## config.mk

```make
export PLATFORM = asap7
export DESIGN_NAME = decode_stage
export DESIGN_NICKNAME = d
export VERILOG_FILES = /design/src/rtl/decode_stage.sv
export SDC_FILE = /design/constraint.sdc
export NUM_CORES = 1
export LEC_CHECK = 0
export BUFFER_PORTS_ARGS = -buffer_cell BUFx4_ASAP7_75t_R
export CAP_MARGIN = 20
export CORE_AREA = 1.2 1.2 20.4 20.6
export CORNER = BC
export DETAILED_ROUTE_END_ITERATION = 16
export DIE_AREA = 0 0 21.6 21.8
export PLACE_DENSITY = 0.69
export SYNTH_ARGS = -nofsm -noshare
export SYNTH_HDL_FRONTEND = slang
export SYNTH_SLANG_ARGS = --single-unit
```

## constraint.sdc

```tcl
# times in ps, capacitances in fF
create_clock -name clock -period 310 [get_ports clock]
set_clock_uncertainty 15 [all_clocks]
set_input_delay 31 -clock clock [delete_from_list [all_inputs] [get_ports clock]]
set_output_delay 31 -clock clock [all_outputs]
set_load 5 [all_outputs]
```

## src/rtl/decode_stage.sv

```systemverilog
// RISC-V decode/register-read stage: combinational decode of the incoming
// instruction, registered into an output slot backed by a one-entry skid buffer.
module decode_stage #(
  parameter int XLEN = 32,
  parameter int PC_W = 32
) (
  input  logic            clock,
  input  logic            reset_n,
  input  logic            in_valid,
  output logic            in_ready,
  input  logic [31:0]     in_inst,
  input  logic [PC_W-1:0] in_pc,
  input  logic            flush,
  output logic            out_valid,
  input  logic            out_ready,
  output logic [31:0]     out_inst,
  output logic [PC_W-1:0] out_pc,
  output logic [4:0]      rs1,
  output logic [4:0]      rs2,
  output logic [4:0]      rd,
  output logic [XLEN-1:0] imm,
  output logic [6:0]      opcode,
  output logic [2:0]      funct3,
  output logic [1:0]      pc_sel,
  output logic [1:0]      a_sel,
  output logic            b_sel,
  output logic            uses_rs1,
  output logic            uses_rs2,
  output logic            illegal
);

  localparam logic [1:0]  PC_PLUS_1 = 2'd0, PC_JUMP = 2'd1, PC_BRANCH = 2'd2;
  localparam logic [1:0]  A_REG = 2'd0, A_PC = 2'd1, A_0 = 2'd2;
  localparam logic        B_REG = 1'b0, B_IMM = 1'b1;
  localparam logic [31:0] NOP = 32'h00000013;

  localparam logic [6:0] OP_LOAD = 7'b0000011, OP_IMM = 7'b0010011, OP_AUIPC = 7'b0010111;
  localparam logic [6:0] OP_STORE = 7'b0100011, OP_OP = 7'b0110011, OP_LUI = 7'b0110111;
  localparam logic [6:0] OP_BRANCH = 7'b1100011, OP_JALR = 7'b1100111, OP_JAL = 7'b1101111;

  typedef struct packed {
    logic [31:0]     inst;
    logic [PC_W-1:0] pc;
    logic [4:0]      rs1;
    logic [4:0]      rs2;
    logic [4:0]      rd;
    logic [XLEN-1:0] imm;
    logic [6:0]      opcode;
    logic [2:0]      funct3;
    logic [1:0]      pc_sel;
    logic [1:0]      a_sel;
    logic            b_sel;
    logic            uses_rs1;
    logic            uses_rs2;
    logic            illegal;
  } payload_t;

  payload_t dec, out_q, skid_q;
  logic     out_valid_q, skid_valid_q;

  logic signed [31:0] imm_i, imm_s, imm_b, imm_u, imm_j;
  assign imm_i = 32'($signed(in_inst[31:20]));
  assign imm_s = 32'($signed({in_inst[31:25], in_inst[11:7]}));
  assign imm_b = 32'($signed({in_inst[31], in_inst[7], in_inst[30:25], in_inst[11:8], 1'b0}));
  assign imm_u = {in_inst[31:12], 12'b0};
  assign imm_j = 32'($signed({in_inst[31], in_inst[19:12], in_inst[20], in_inst[30:21], 1'b0}));

  always_comb begin
    dec          = '0;
    dec.inst     = in_inst;
    dec.pc       = in_pc;
    dec.rs1      = in_inst[19:15];
    dec.rs2      = in_inst[24:20];
    dec.rd       = in_inst[11:7];
    dec.opcode   = in_inst[6:0];
    dec.funct3   = in_inst[14:12];
    dec.pc_sel   = PC_PLUS_1;
    dec.a_sel    = A_REG;
    dec.b_sel    = B_REG;
    dec.uses_rs1 = 1'b1;
    dec.uses_rs2 = 1'b0;
    dec.illegal  = 1'b0;
    // Every legal opcode ends in 2'b11, so a bad low pair also lands in default.
    case (in_inst[6:0])
      OP_IMM, OP_LOAD: begin dec.imm = XLEN'(imm_i); dec.b_sel = B_IMM; end
      OP_JALR: begin
        dec.imm = XLEN'(imm_i); dec.b_sel = B_IMM; dec.pc_sel = PC_JUMP;
      end
      OP_OP: dec.uses_rs2 = 1'b1;
      OP_LUI: begin
        dec.imm = XLEN'(imm_u); dec.a_sel = A_0; dec.b_sel = B_IMM; dec.uses_rs1 = 1'b0;
      end
      OP_AUIPC: begin
        dec.imm = XLEN'(imm_u); dec.a_sel = A_PC; dec.b_sel = B_IMM; dec.uses_rs1 = 1'b0;
      end
      OP_JAL: begin
        dec.imm = XLEN'(imm_j); dec.a_sel = A_PC; dec.b_sel = B_IMM;
        dec.pc_sel = PC_JUMP; dec.uses_rs1 = 1'b0;
      end
      OP_BRANCH: begin
        dec.imm = XLEN'(imm_b); dec.pc_sel = PC_BRANCH; dec.rd = 5'd0; dec.uses_rs2 = 1'b1;
      end
      OP_STORE: begin
        dec.imm = XLEN'(imm_s); dec.b_sel = B_IMM; dec.rd = 5'd0; dec.uses_rs2 = 1'b1;
      end
      default: begin
        dec.illegal = 1'b1; dec.rd = 5'd0; dec.uses_rs1 = 1'b0;
      end
    endcase
  end

  // Handshake: a transfer happens on a rising edge where valid && ready; the
  // producer holds valid and payload until then. in_ready is !skid_valid only.
  assign in_ready = !skid_valid_q;

  always_ff @(posedge clock or negedge reset_n) begin
    if (!reset_n) begin
      out_valid_q  <= 1'b0;
      skid_valid_q <= 1'b0;
      out_q        <= '0;
      out_q.inst   <= NOP;
      skid_q       <= '0;
    end else if (flush) begin
      out_valid_q  <= 1'b0;
      skid_valid_q <= 1'b0;
      out_q.inst   <= NOP;
    end else if (!out_valid_q || out_ready) begin
      // Output slot frees this edge: the skid entry always goes first.
      if (skid_valid_q) begin
        out_q        <= skid_q;
        out_valid_q  <= 1'b1;
        skid_valid_q <= 1'b0;
      end else if (in_valid) begin
        out_q       <= dec;
        out_valid_q <= 1'b1;
      end else begin
        out_valid_q <= 1'b0;
      end
    end else if (in_valid && in_ready) begin
      skid_q       <= dec;
      skid_valid_q <= 1'b1;
    end
  end

  assign out_valid = out_valid_q;
  assign out_inst  = out_q.inst;
  assign out_pc    = out_q.pc;
  assign rs1       = out_q.rs1;
  assign rs2       = out_q.rs2;
  assign rd        = out_q.rd;
  assign imm       = out_q.imm;
  assign opcode    = out_q.opcode;
  assign funct3    = out_q.funct3;
  assign pc_sel    = out_q.pc_sel;
  assign a_sel     = out_q.a_sel;
  assign b_sel     = out_q.b_sel;
  assign uses_rs1  = out_q.uses_rs1;
  assign uses_rs2  = out_q.uses_rs2;
  assign illegal   = out_q.illegal;

endmodule

```

* Word-level counts from Yosys, hierarchy flattened
Cells that the tools add are included.
Word-level totals: flip-flop bits (word level) 260, bits of input ports 69, output and inout port bits 131, word-level logic and storage cells 80
Cells by class: reduce and logical (&&, ||, !) cells 20, equal/unequal tests 9, muxes and demuxes 19, bitwise operators 2
Operators by type and width (number):
- $mux 129 | 3
- $pmux 32 s5 | 1
- $mux 32 | 1
- $eq 7x6->1 const B | 3
- $eq 7x7->1 const B | 3
- $eq 7x5->1 const B | 2
- $reduce_or 7->1 | 2
- $mux 1 | 11
- $reduce_or 9->1 | 1
- $pmux 2 s2 | 2
- $eq 7x2->1 const B | 1
- $reduce_and 3->1 | 2
- $reduce_bool 3->1 | 2
- $reduce_or 2->1 | 3
- $reduce_or 3->1 | 2
- $reduce_or 6->1 | 1
- $mux 5 | 1
- $reduce_bool 2->1 | 2
- $logic_not 1->1 | 2
- $not 1->1 | 2
- $reduce_and 2->1 | 1
- $logic_and 1x1->1 | 1
- $logic_or 1x1->1 | 1

* Depth between registers and ports, before layout
Gate-level depths: netlist (run 1).
depth after elaboration 7, depth in mapped cells 8, depth with buffers taken out 5

* Worst setup path after synthesis (run 1)
Ideal clock, no wire load.
kind reg2reg, from reg out_valid_q, in the netlist out_valid, to reg out_q, in the netlist funct3[0], library setup time 14.7 ps, slack 80.7 ps, buffers on the path 4, period minus slack after synthesis 229.3 ps, data required time 280.3 ps, arrival time 199.6 ps, stages on the path, launching flop included 9, cells stage by stage DFFASRHQNx1 -> OR2x2 -> BUFx2 -> OA211x2 -> BUFx3 -> BUFx4f -> BUFx3 -> NAND2x1 -> OA21x2
On the way: word-level cells in the longest chain between the ends 3
Ends and longest elaborated chain:
- start: declaration | RTL line 59 | logic out_valid_q, skid_valid_q;
- start signal: assignment | RTL line 118 | out_valid_q <= 1'b0;
- start signal: assignment | RTL line 124 | out_valid_q <= 1'b0;
- start signal: assignment | RTL line 131 | out_valid_q <= 1'b1;
- $logic_not 1->1 | RTL line 127 | end else if (!out_valid_q || out_ready) begin
- $logic_or 1x1->1 | RTL line 127
- $reduce_and 3->1 (no source line)
- end signal: assignment | RTL line 130 | out_q <= skid_q;
- end: declaration | RTL line 58 | payload_t dec, out_q, skid_q;
No other way between the ends. A chain may end at the register's enable or synchronous reset.

* Worst setup path in the final report (run 1)
from reg skid_valid_q, to reg out_q, in the netlist opcode[1]
On the way: word-level cells in the longest chain between the ends 2, elaborated cells between the ends (all ways) 3, classes of those cells mux: 1; reduce/logical: 2
Ends and longest elaborated chain:
- start: declaration | RTL line 59
- start signal: assignment | RTL line 119 | skid_valid_q <= 1'b0;
- start signal: assignment | RTL line 125 | skid_valid_q <= 1'b0;
- start signal: assignment | RTL line 132 | skid_valid_q <= 1'b0;
- $reduce_bool 2->1 (no source line)
- $reduce_and 3->1 (no source line)
Parallel ways exist; a longest one is shown, timed or not.

==> results by group, run 1 <==
Setup path
  – Critical path endpoint category: register
  – Crit path launch: skid_valid_q
  – Crit start category: register
  – WP data required: between 300 and 400 ps
  – CP max FO: 64
  – Worst Setup Path Type: register to register
  – Slowest stage delay, CP: ~64 ps
  – Ordered list of cells on the worst path: BUFx6f > INVx1 > OA211x2 > BUFx6f > OA211x2 > AOI21x1
  – Reg-to-reg startpoint: skid_valid_q
  – CP bufs+invs: 3
  – Worst EP arrival: 343 ps
  – CP top delay family: compound AO/OA/AOI/OAI gates
  – Crit path max-delay cell type: OA211x2

Floorplanning
  – Die footprint: around 470 µm²
  – Number of cell rows: 71
  – Starting Density: between 40 and 50%
  – Core area: roughly 370 µm²
  – Io pins: 200
  – Die width: around 22 µm
  – Die Ht: around 22 µm

Clock tree
  – Clk Latency, worst-skew pair: between 70 and 80 ps
  – Reg clk slew, reported paths: 12 ps
  – CTS sink cnt: 240
  – Post-CTS setup buffer count: 0
  – Maximum clock path buffer count: 3
  – Root Driver: BUFx4
  – CTS tree: done
  – Cts-stage hold buffer count: about 270
  – CTS buffer count: 28
  – H-Tree Depth: 1
  – PostCTS Resize Cnt: 0

Routing
  – Final Routed Wirelength: about 4200 µm
  – Total vias in the final route: 13.4k
  – WL/cell: approximately 2.1 µm
  – Initial DRC Count: between 300 and 400
  – # DRC: 0
  – First drt pass iteration count: 4
  – Average vias per placed instance: around 6.8
  – Post-route ant nets: 0

Synth
  – Post-synth top area cell: DFFASRHQNx1
  – Synth Instances: around 1.1k
  – Synth Register Bits: 240
  – Top cells by area, synth: DFFASRHQNx1, NAND2x1, AO21x1
  – XOR/XNOR Fraction of Synth Area: 0%
  – Number of library cell types mapped by synthesis: 35
  – Simple-gate share of the synthesized area: between 10% and 20%
  – Part of the Yosys area used for sequential elements: a little over half
  – Largest family of logic cells by synthesized area: compound AO/OA/AOI/OAI gates
  – Adder-cell area share of the yosys netlist: 0%
  – Compound-gate portion of the synthesized area: between 20% and 30%
  – Synthesized area per cell: 0.152 µm²
  – Yosys warns: 1
  – Syn Std Cell Area: about 170 µm²
  – Synth top area share: approximately 53%

STA
  – Fin crit share: 97.8%
  – RSZ-0062 raised after global routing: false
  – Peak Freq: 3300 MHz
  – Slew Viols, Final: 0
  – Final min period: between 300 and 400 ps
  – Final Hold Viols: 0
  – Setup TNS: 0 ps
  – Least-Margin Pin Slew: roughly 220 ps
  – Final setup fails: 0
  – Slew HR: a little under a third

Final layout
  – Multi-input gate area: 65.7 µm²
  – Share of layout cells above drive strength 1: 37.1%
  – Post-route core utilization: slightly above 60%
  – Area growth from synthesis to layout: 34.0%
  – Antenna cells: 0
  – Fill cells: 1874
  – Final net count: 1875
  – Finished Cell Area: 229 µm²
  – Reg area: 91.0 µm²

Hold path
  – Hold Path Class: input port to register
  – Worst hold start: in_inst[22]

Power and ir drop
  – Pleak: roughly 110 nW
  – Worst IR drop on VDD: 4.34 mV
  – Pwr dens: 15300 nW/µm²

Global route
  – Vias in the first global route: about 12k
  – First-pass GRT wire length: 6540 µm
  – Grt ovf: 0
  – Largest net degree at the start of global routing: 65
  – GRT Total Usage: a little over a tenth

Placed design
  – Placed cell area: between 200 and 250 µm²
  – Post-DP HPWL: around 2800 µm
  – Port Buffers: slightly below 200
  – RD Place Congestion: approximately 0.56

Status
  – Status: finished, final reports clean

Run
  – Max_cap viols: 0
## worst paths after layout
| path | end | slack [ps] | cells after the start |
|---|---|---|---|
| worst max register to register | opcode[1] | 7 | 6 |
| worst min-delay path | skid_q[40] | 4 | 5 |
| worst max-delay path | opcode[1] | 7 | 6 |
| worst min register to register | skid_q[5] | 23 | 1 |
| max in group asynchronous | out_inst[4] | 153 | 5 |
| min in group asynchronous | imm[4] | 4 | 5 |
## tightest hold or removal path, cell delays in order
cell	delay, ps
BUFx2	10
BUFx4	18
BUFx2	18
NAND2x1	15
AOI22x1	10
## through the flow
step,hold WS (ps),cells,power [mW],setup slack [ps]
2_1_floorplan,-9.79,1358,2.13,80.7
3_5_place_dp,22.6,1643,2.43,52.3
6_report,3.61,1962,3.50,6.80
5_1_grt,0.336,1962,3.62,9.19
4_1_cts,0.822,1961,3.51,46.1
3_3_place_gp,22.4,1643,2.42,51.3
## cell usage after synthesis, drive strengths merged
cell       instances
AND2              11
AND3              29
AND4              20
AO21             101
AO22              15
AO221             22
AO32               5
AO33               2
AOI21             52
AOI211             1
AOI22             19
AOI221            13
BUF               87
DFFASRHQN        240
INV              160
NAND2            101
NAND3              1
NOR2              86
OA21              50
OA211             51
OA31               2
OAI21              7
OAI22             12
OR2                5
OR3               22
OR4                3
OR5                1
TIEHI              1
## logic make-up after synthesis
group,Yosys count
other,1
buffers and inverters,247
AO/OA/AOI/OAI,352
flip-flops,240
AND/OR/NAND/NOR,279
## layer usage
layer | global-route usage [%] | vias up | wire length (µm)
M7 | 0 | - | 0
M6 | 0 | 0 | 2
M5 | 2.21 | 2 | 139
M4 | 2.76 | 146 | 536
M3 | 21.0 | 957 | 2010
M2 | 25.8 | 7369 | 1490
M1 | - | 4894 | -
## flip-flops by register name (all words and copies together) (netlist names), 2 cells and up
signal and cells:
a_sel 2, pc_sel 2, imm 32, funct3 3
rs1 5, out_pc 32, out_inst 32, rd 5
skid_q 109, rs2 5, opcode 7
## cell type report
class	count	area share, %
clock buffers	44	2.88
multi-input cells	631	28.7
inverters	160	3.07
tie cells	240	4.59
repair buffers	505	19.1
well taps	142	1.81
flip-flops and latches	240	39.8
## cell usage in the layout, fill, tap and decap left out, types with 3 or more instances in the layout
cell type	netlist	final
BUFx2	69	285
DFFASRHQNx1	240	240
TIEHIx1	1	240
BUFx4	0	201
INVx1	159	159
NAND2x1	101	101
AO21x1	100	99
NOR2x1	86	85
AOI21x1	52	52
OA211x2	51	51
OA21x2	50	50
BUFx8	0	29
AND3x1	28	28
AO221x1	22	22
OR3x1	21	21
BUFx3	10	21
AND4x1	20	20
AOI22x1	19	19
AO22x1	15	15
AOI221x1	13	13
OAI22x1	12	12
AND2x2	11	11
BUFx6f	5	10
OAI21x1	7	7
OR2x2	5	5
AO32x1	5	5
OR4x1	3	3
## where the power goes
part	internal, mW	switching [mW]
Combinational	0.564	0.535
Clock	0.530	0.399
Sequential	1.31	0.167
Total	2.40	1.10
Power figures use the tool's default switching activity.
==> run 2: changes to the inputs <==
- ABC_AREA: not set -> 1
- CORE_AREA: 1.2 1.2 20.4 20.6 -> 1.2 1.2 20.7 20.9
- DIE_AREA: 0 0 21.6 21.8 -> 0 0 21.9 22.1
==> run 2 against run 1 <==
Flip-flop and latch count unchanged. Cell count up 5.6%. Synthesized area up 3.6%. Setup slack better by 40 ps. Design area up 3.8%. Critical endpoint is now skid_q[116].
==> results by group, run 2 <==
Final layout
  – Commonest non-fill, non-tap cells in the layout: BUFx2, DFFASRHQNx1, TIEHIx1, BUFx4, AO21x1
  – Largest register FFs: 109 (unchanged)
  – Fill cells: 1928 (+2.9%)
  – Antenna cells: 0 (unchanged)
  – Area growth from synthesis to layout: 34.1%
  – Register bank with the most flops: skid_q
  – Post-route core utilization: 62.8% (+0.40 points)
  – Finished Cell Area: 237 µm² (+3.8%)
  – Final net count: 1980 (+5.6%)
  – Share of layout cells above drive strength 1: 34.7% (-2.4 points)
  – Commonest non-fill, non-tap cell in the layout: BUFx2

Synth
  – Fraction of registers with async set or reset after synthesis: 100% (unchanged)
  – Synthesized area per cell: 0.145 µm² (-4.8%)
  – Syn Std Cell Area: 177 µm² (+3.6%)
  – Post-synth top area cell: DFFASRHQNx1
  – Yosys warns: 1 (unchanged)
  – Synth Instances: 1218 (+8.8%)
  – Synth Register Bits: 240 (unchanged)
  – Top cells by area, synth: DFFASRHQNx1, AO21x1, NOR2x1
  – Synth top cells by count: DFFASRHQNx1, AO21x1, INVx1
  – Count leader, synth: DFFASRHQNx1
  – Main synth FF type: DFFASRHQNx1
  – Number of library cell types mapped by synthesis: 30 (-14%)
  – Part of the Yosys area used for sequential elements: 51.5% (-1.9 points)
  – Synth top area share: 51.5% (-1.9 points)

Setup path
  – Crit start category: register
  – R2R depth: 6 (unchanged)
  – CP Capture Point: skid_q[116]
  – Worst Setup Path Type: register to register
  – Crit path launch: skid_valid_q
  – Slowest stage delay, CP: 49 ps (-15 ps)
  – Reg2reg end: skid_q[116]
  – Crit path max-delay cell type: AND3x4
  – Reg-to-reg startpoint: skid_valid_q
  – Ordered list of cells on the worst path: BUFx3 > AND3x4 > BUFx24 > NOR2x1 > AO21x1 > BUFx2
  – CP top delay family: buffers and inverters
  – Worst EP arrival: 307 ps (-36 ps)
  – Reg-to-reg slack, setup: 47 ps (+40 ps)
  – Stages on the worst setup path: 6 (unchanged)
  – WP data required: 354 ps (+4 ps)
  – CP max FO: 55 (-14%)
  – CP bufs+invs: 3 (unchanged)
  – Critical path endpoint category: register

STA
  – Fin crit share: 84.8% (-13 points)
  – Final setup fails: 0 (unchanged)
  – Slew Viols, Final: 0 (unchanged)
  – RSZ-0062 raised after global routing: false
  – Slew HR: 49.9% (+18 points)
  – Least-Margin Pin Slew: 160 ps (-57.9 ps)
  – Final min period: 263 ps (-40.4 ps)
  – Setup ws final: 47.2 ps (+40.4 ps)
  – Peak Freq: 3810 MHz (+15%)
  – Setup TNS: 0 ps (unchanged)
  – Final Hold Viols: 0 (unchanged)

Global route
  – Grt ovf: 0 (unchanged)
  – First-pass GRT wire length: 6610 µm (+1.0%)
  – GRT Total Usage: 10.4% (-0.15 points)
  – Largest net degree at the start of global routing: 74 (+14%)
  – Vias in the first global route: 12.6k (+3.3%)

Floorplanning
  – Die width: 21.9 µm (+1.4%)
  – Starting Density: 46.8% (+0.23 points)
  – Core area: 378 µm² (+3.1%)
  – Number of cell rows: 72 (+1.4%)
  – Io pins: 200 (unchanged)
  – Die footprint: 484 µm² (+2.8%)
  – Die Ht: 22.1 µm (+1.4%)

Routing
  – Total vias in the final route: 13.5k (+1.2%)
  – WL/cell: 2.01 µm (-5.6%)
  – Final Routed Wirelength: 4170 µm (-0.26%)
  – Average vias per placed instance: 6.53 (-4.1%)
  – First drt pass iteration count: 4 (unchanged)
  – Initial DRC Count: 245 (-25%)
  – # DRC: 0 (unchanged)
  – Post-route ant nets: 0 (unchanged)

Clock tree
  – CTS sink cnt: 240 (unchanged)
  – Reg clk slew, reported paths: 13 ps (about the same)
  – Clk Latency, worst-skew pair: 74 ps (about the same)
  – CTS buffer count: 29 (+3.6%)
  – CTS tree: done
  – H-Tree Depth: 1 (unchanged)
  – Maximum clock path buffer count: 3 (unchanged)
  – Root Driver: BUFx4

Hold path
  – Hold Path Class: input port to register

Power and ir drop
  – Pleak: 116 nW (+5.3%)
  – Total power: 3.50 mW (-0.20%)
  – Worst IR drop on VDD: 3.92 mV (-9.7%)
  – Pwr dens: 14700 nW/µm² (-3.8%)

Status
  – Status: finished, final reports clean

Placed design
  – RD Place Congestion: 0.540 (-3.3%)
  – Post-DP HPWL: 2790 µm (+0.85%)
  – Port Buffers: 199 (unchanged)
  – Setup WS pre-CTS: 53.8 ps (+1.52 ps)
  – Placed cell area: 210 µm² (+4.1%)

Run
  – Max_cap viols: 0 (unchanged)
-- run 2: cell types whose count changed in the layout (fill, tap and decap cells not counted), sizes merged, moves of 25 or more --
cell   before  now
OA211      51   13
OAI21       7  107
NOR2       86  174
AO21      101  187
AND2       11   36
AND3       29    3
-- run 2: how the worst min path moves through the flow --
stage | from | end | slack, ps | depth (start not counted)
after global placement | skid_q[40] | skid_q[40] | 22 | 1
after detailed placement | skid_q[41] | skid_q[41] | 22 | 1
after global routing | in_inst[5] | opcode[5] | 0.2 | 5
final | in_inst[5] | opcode[5] | 3 | 5
after CTS | in_inst[6] | skid_q[103] | 0.4 | 5
after floorplan | reset_n | out_inst[0] | -10 | 0
-- run 2: through the flow --
stage | hold WS, ps | instances
5_1_grt | 0.156 | 2072
3_5_place_dp | 22.4 | 1755
6_report | 3.27 | 2072
2_1_floorplan | -9.79 | 1457
3_3_place_gp | 22.2 | 1754
4_1_cts | 0.405 | 2070
-- run 2: timing repair --
action | in CTS | in global routing
setup buffers | 0 | 0
endpoints found under the hold margin | 307 | 2
hold buffers | 267 | 2
-- run 2: report_power, final --
part           switching, mW  internal [mW]
sequential             0.169           1.26
combinational          0.536          0.536
clock                  0.414          0.584
-- run 2: final cells by class --
type	instances	area [µm²]	area share, %
Clock inverter	1	0.0729	0.0307
Tap cell	144	4.20	1.77
Clock buffer	47	7.20	3.04
Tie cell	240	10.5	4.43
Inverter	180	8.03	3.39
Timing Repair Buffer	499	44.3	18.7
Sequential cell	240	91.0	38.4
Multi-Input combinational cell	721	72.0	30.3
-- run 2: routing by layer --
metal,GRT usage (%),part of all wire [%],wire [µm]
M2,24.5,36,1520
M3,21.6,50,2070
M4,2.67,11,439
M5,2.03,3.3,136
M6,0,0,0
M7,0,0,0
-- run 2: cells by family after synthesis --
family	Yosys count	share of synthesized area, %
buf+inv	256	7.93
flops	240	51.5
other cells	1	0.0247
simple gates	315	16.8
compound gates	406	23.8
-- run 2: worst min-delay path, stage by stage --
cell and delay [ps]:
BUFx2 11, BUFx4 21, AO21x1 14, AND2x2 14, AO21x1 13
==> run 3: changes to the inputs <==
- ABC_AREA: 1 -> 0
- CORE_AREA: 1.2 1.2 20.7 20.9 -> 1.2 1.2 20.4 20.6
- DIE_AREA: 0 0 21.9 22.1 -> 0 0 21.6 21.8
- PLACE_DENSITY: 0.69 -> 0.71
- clock period: 310 -> 230 ps (I/O delays scaled with it)
==> run 3 against run 2 <==
Maximum frequency increased by 16%. Global-route usage is 0.82 points higher. Count of clock-buffer cells in the layout decreased by 1. Clock power is 34% higher. Hold slack got worse by 0.64 ps. Register-to-register slack worse by 44 ps. First-iteration DRC count grew 51%. Critical path type unchanged. Highest routed layer unchanged.
==> results by group, run 3 (same netlist as run 1, synthesis figures left out) <==
Final layout
  – Commonest non-fill, non-tap cells in the layout: BUFx2, DFFASRHQNx1, TIEHIx1, BUFx4, INVx1
  – Commonest non-fill, non-tap cell in the layout: BUFx2
  – Fill cells: 1785 (-7.4%)
  – Post-route insts no fill: 2023 (-2.4%)
  – Share of layout cells above drive strength 1: 39.2% (+4.5 points)
  – Reg area: 91.0 µm² (unchanged)
  – Multi-input gate area: 65.8 µm² (-8.6%)
  – Post-route core utilization: 64.0% (+1.2 points)
  – Final net count: 1932 (-2.4%)
  – Area growth from synthesis to layout: 37.4%
  – Antenna cells: 0 (unchanged)
  – Largest register FFs: 109 (unchanged)
  – Register bank with the most flops: skid_q

Power and ir drop
  – Comb power frac: 30.9% (+0.2 points)
  – Clock network power share: 27.8% (-0.8 points)
  – Worst IR drop on VDD: 6.16 mV (+57%)
  – Sw power: 1.52 mW (+35%)
  – Reg power frac: 41.4% (+0.6 points)
  – Pwr dens: 20500 nW/µm² (+39%)
  – Pleak: 116 nW (-0.11%)
  – Switching Fraction: 31.5% (-0.49 points)
  – Internal power: 3.30 mW (+39%)

Global route
  – Vias in the first global route: 12.8k (+1.5%)
  – Global routing usage on M2: 27.3% (+2.8 points)
  – M3 usage: 22.2% (+0.60 points)
  – M4 Track Usage GR: 2.87% (+0.21 points)
  – GRT Total Usage: 11.2% (+0.82 points)
  – First-pass GRT wire length: 6890 µm (+4.3%)
  – Most used routing layer in global routing: M2
  – Largest net degree at the start of global routing: 51 (-31%)
  – Grt ovf: 0 (unchanged)

Placed design
  – Cell Count Post-Placement: 1659 (-5.5%)
  – RD Place Congestion: 0.581 (+7.5%)
  – Port Buffers: 199 (unchanged)
  – Post-DP HPWL: 2910 µm (+4.2%)

Clock tree
  – CTS tree: done
  – H-Tree Depth: 1 (unchanged)
  – CTS buffer count: 27 (-6.9%)
  – CTS sink cnt: 240 (unchanged)
  – Maximum clock path buffer count: 3 (unchanged)
  – Clk Latency, worst-skew pair: 74 ps (about the same)
  – Reg clk slew, reported paths: 13 ps (about the same)
  – Post-CTS setup buffer count: 0 (unchanged)
  – Root Driver: BUFx4

Routing
  – Average vias per placed instance: 6.94 (+6.3%)
  – Initial DRC Count: 371 (+51%)
  – First drt pass iteration count: 4 (unchanged)
  – Post-route ant nets: 0 (unchanged)
  – Total vias in the final route: 14.0k (+3.8%)
  – Final Routed Wirelength: 4480 µm (+7.6%)
  – WL/cell: 2.21 µm (+10%)
  – # DRC: 0 (unchanged)

Run
  – Max_cap viols: 0 (unchanged)

Floorplanning
  – Io pins: 200 (unchanged)
  – Core area: 366 µm² (-3.0%)
  – Starting Density: 46.6% (-0.23 points)
  – Number of cell rows: 71 (-1.4%)
  – Die footprint: 471 µm² (-2.7%)
  – Die width: 21.6 µm (-1.4%)
  – Die Ht: 21.8 µm (-1.4%)

Setup path
  – Critical path endpoint category: register
  – Reg-to-reg slack, setup: 3 ps (-44 ps)
  – CP max FO: 47 (-15%)
  – Worst EP arrival: 268 ps (-39 ps)
  – Crit start category: register
  – Worst Setup Path Type: register to register
  – WP data required: 271 ps (-83 ps)

Hold path
  – Hold Path Class: input port to async pin

STA
  – Slew Viols, Final: 0 (unchanged)
  – Min Hold Slack: 2.63 ps (-0.645 ps)
  – Final setup fails: 0 (unchanged)
  – Peak Freq: 4410 MHz (+16%)
  – Least-Margin Pin Slew: 120 ps (-40.1 ps)
  – Fin crit share: 98.5% (+14 points)
  – Slew HR: 62.4% (+13 points)
  – Setup TNS: 0 ps (unchanged)
  – Final min period: 227 ps (-36.2 ps)
  – RSZ-0062 raised after global routing: false
  – Final Hold Viols: 0 (unchanged)

Status
  – Status: finished, final reports clean
run 3: changes by cell type in the layout (fill, tap and decap cells not counted), sizes merged, moves of 26 or more:
cell   delta
BUF      +63
AND3     +26
NOR2     -88
AO21     -86
OA211    +38
OAI21   -100
run 3: final timing paths:
kind                              start           end  depth (start not counted)
setup / recovery           skid_valid_q     out_pc[3]                          5
hold / removal                  reset_n  out_inst[13]                          5
setup reg to reg           skid_valid_q     out_pc[3]                          5
hold reg to reg               skid_q[5]     skid_q[5]                          1
max in group asynchronous       reset_n        imm[9]                          6
min in group clock            in_pc[17]    skid_q[82]                          6
run 3: what timing repair did:
item / in CTS / in global routing
hold buffers: 313 / 4
setup endpoints to repair: 0 / 11
hold endpoints to repair: 474 / 4
resized for setup: 0 / 5
run 3: worst max-delay path: stages (launching register included):
cell and delay (ps):
DFFASRHQNx1 55, BUFx6f 28, BUFx6f 27, NAND2x1 10, OA211x2 31, AOI21x1 9
run 3: cell type report:
| type | instances | share of cell area, % |
|---|---|---|
| tap | 142 | 1.77 |
| clock buffer | 46 | 3.02 |
| multi-input combinational | 631 | 28.0 |
| clock inverter | 1 | 0.0311 |
| sequential | 240 | 38.8 |
| timing repair buffer | 563 | 20.9 |
| tie | 240 | 4.48 |
| inverter | 160 | 2.99 |
run 3: power by group through the flow:
stage	clock, mW	sequential [mW]	combinational, mW
2_1_floorplan	0	1.99	0.880
5_1_grt	1.39	2.01	1.55
6_report	1.34	1.99	1.48
3_5_place_dp	0	2.02	1.27
3_3_place_gp	0	2.01	1.26
4_1_cts	1.34	1.99	1.47
run 3: stage by stage:
stage	worst slack (ps)	power, mW	instance area, µm²
2_1_floorplan	0.676	2.87	181
3_3_place_gp	10.6	3.27	204
3_5_place_dp	8.11	3.29	204
4_1_cts	1.32	4.80	234
5_1_grt	1.15	4.94	234
6_report	3.43	4.81	234
run 3: metal layers:
layer	vias to the layer above	wire, µm
M5	0	183
M4	183	613
M3	1126	2130
M7	-	0
M2	7725	1550
M6	0	0
M1	5012	-
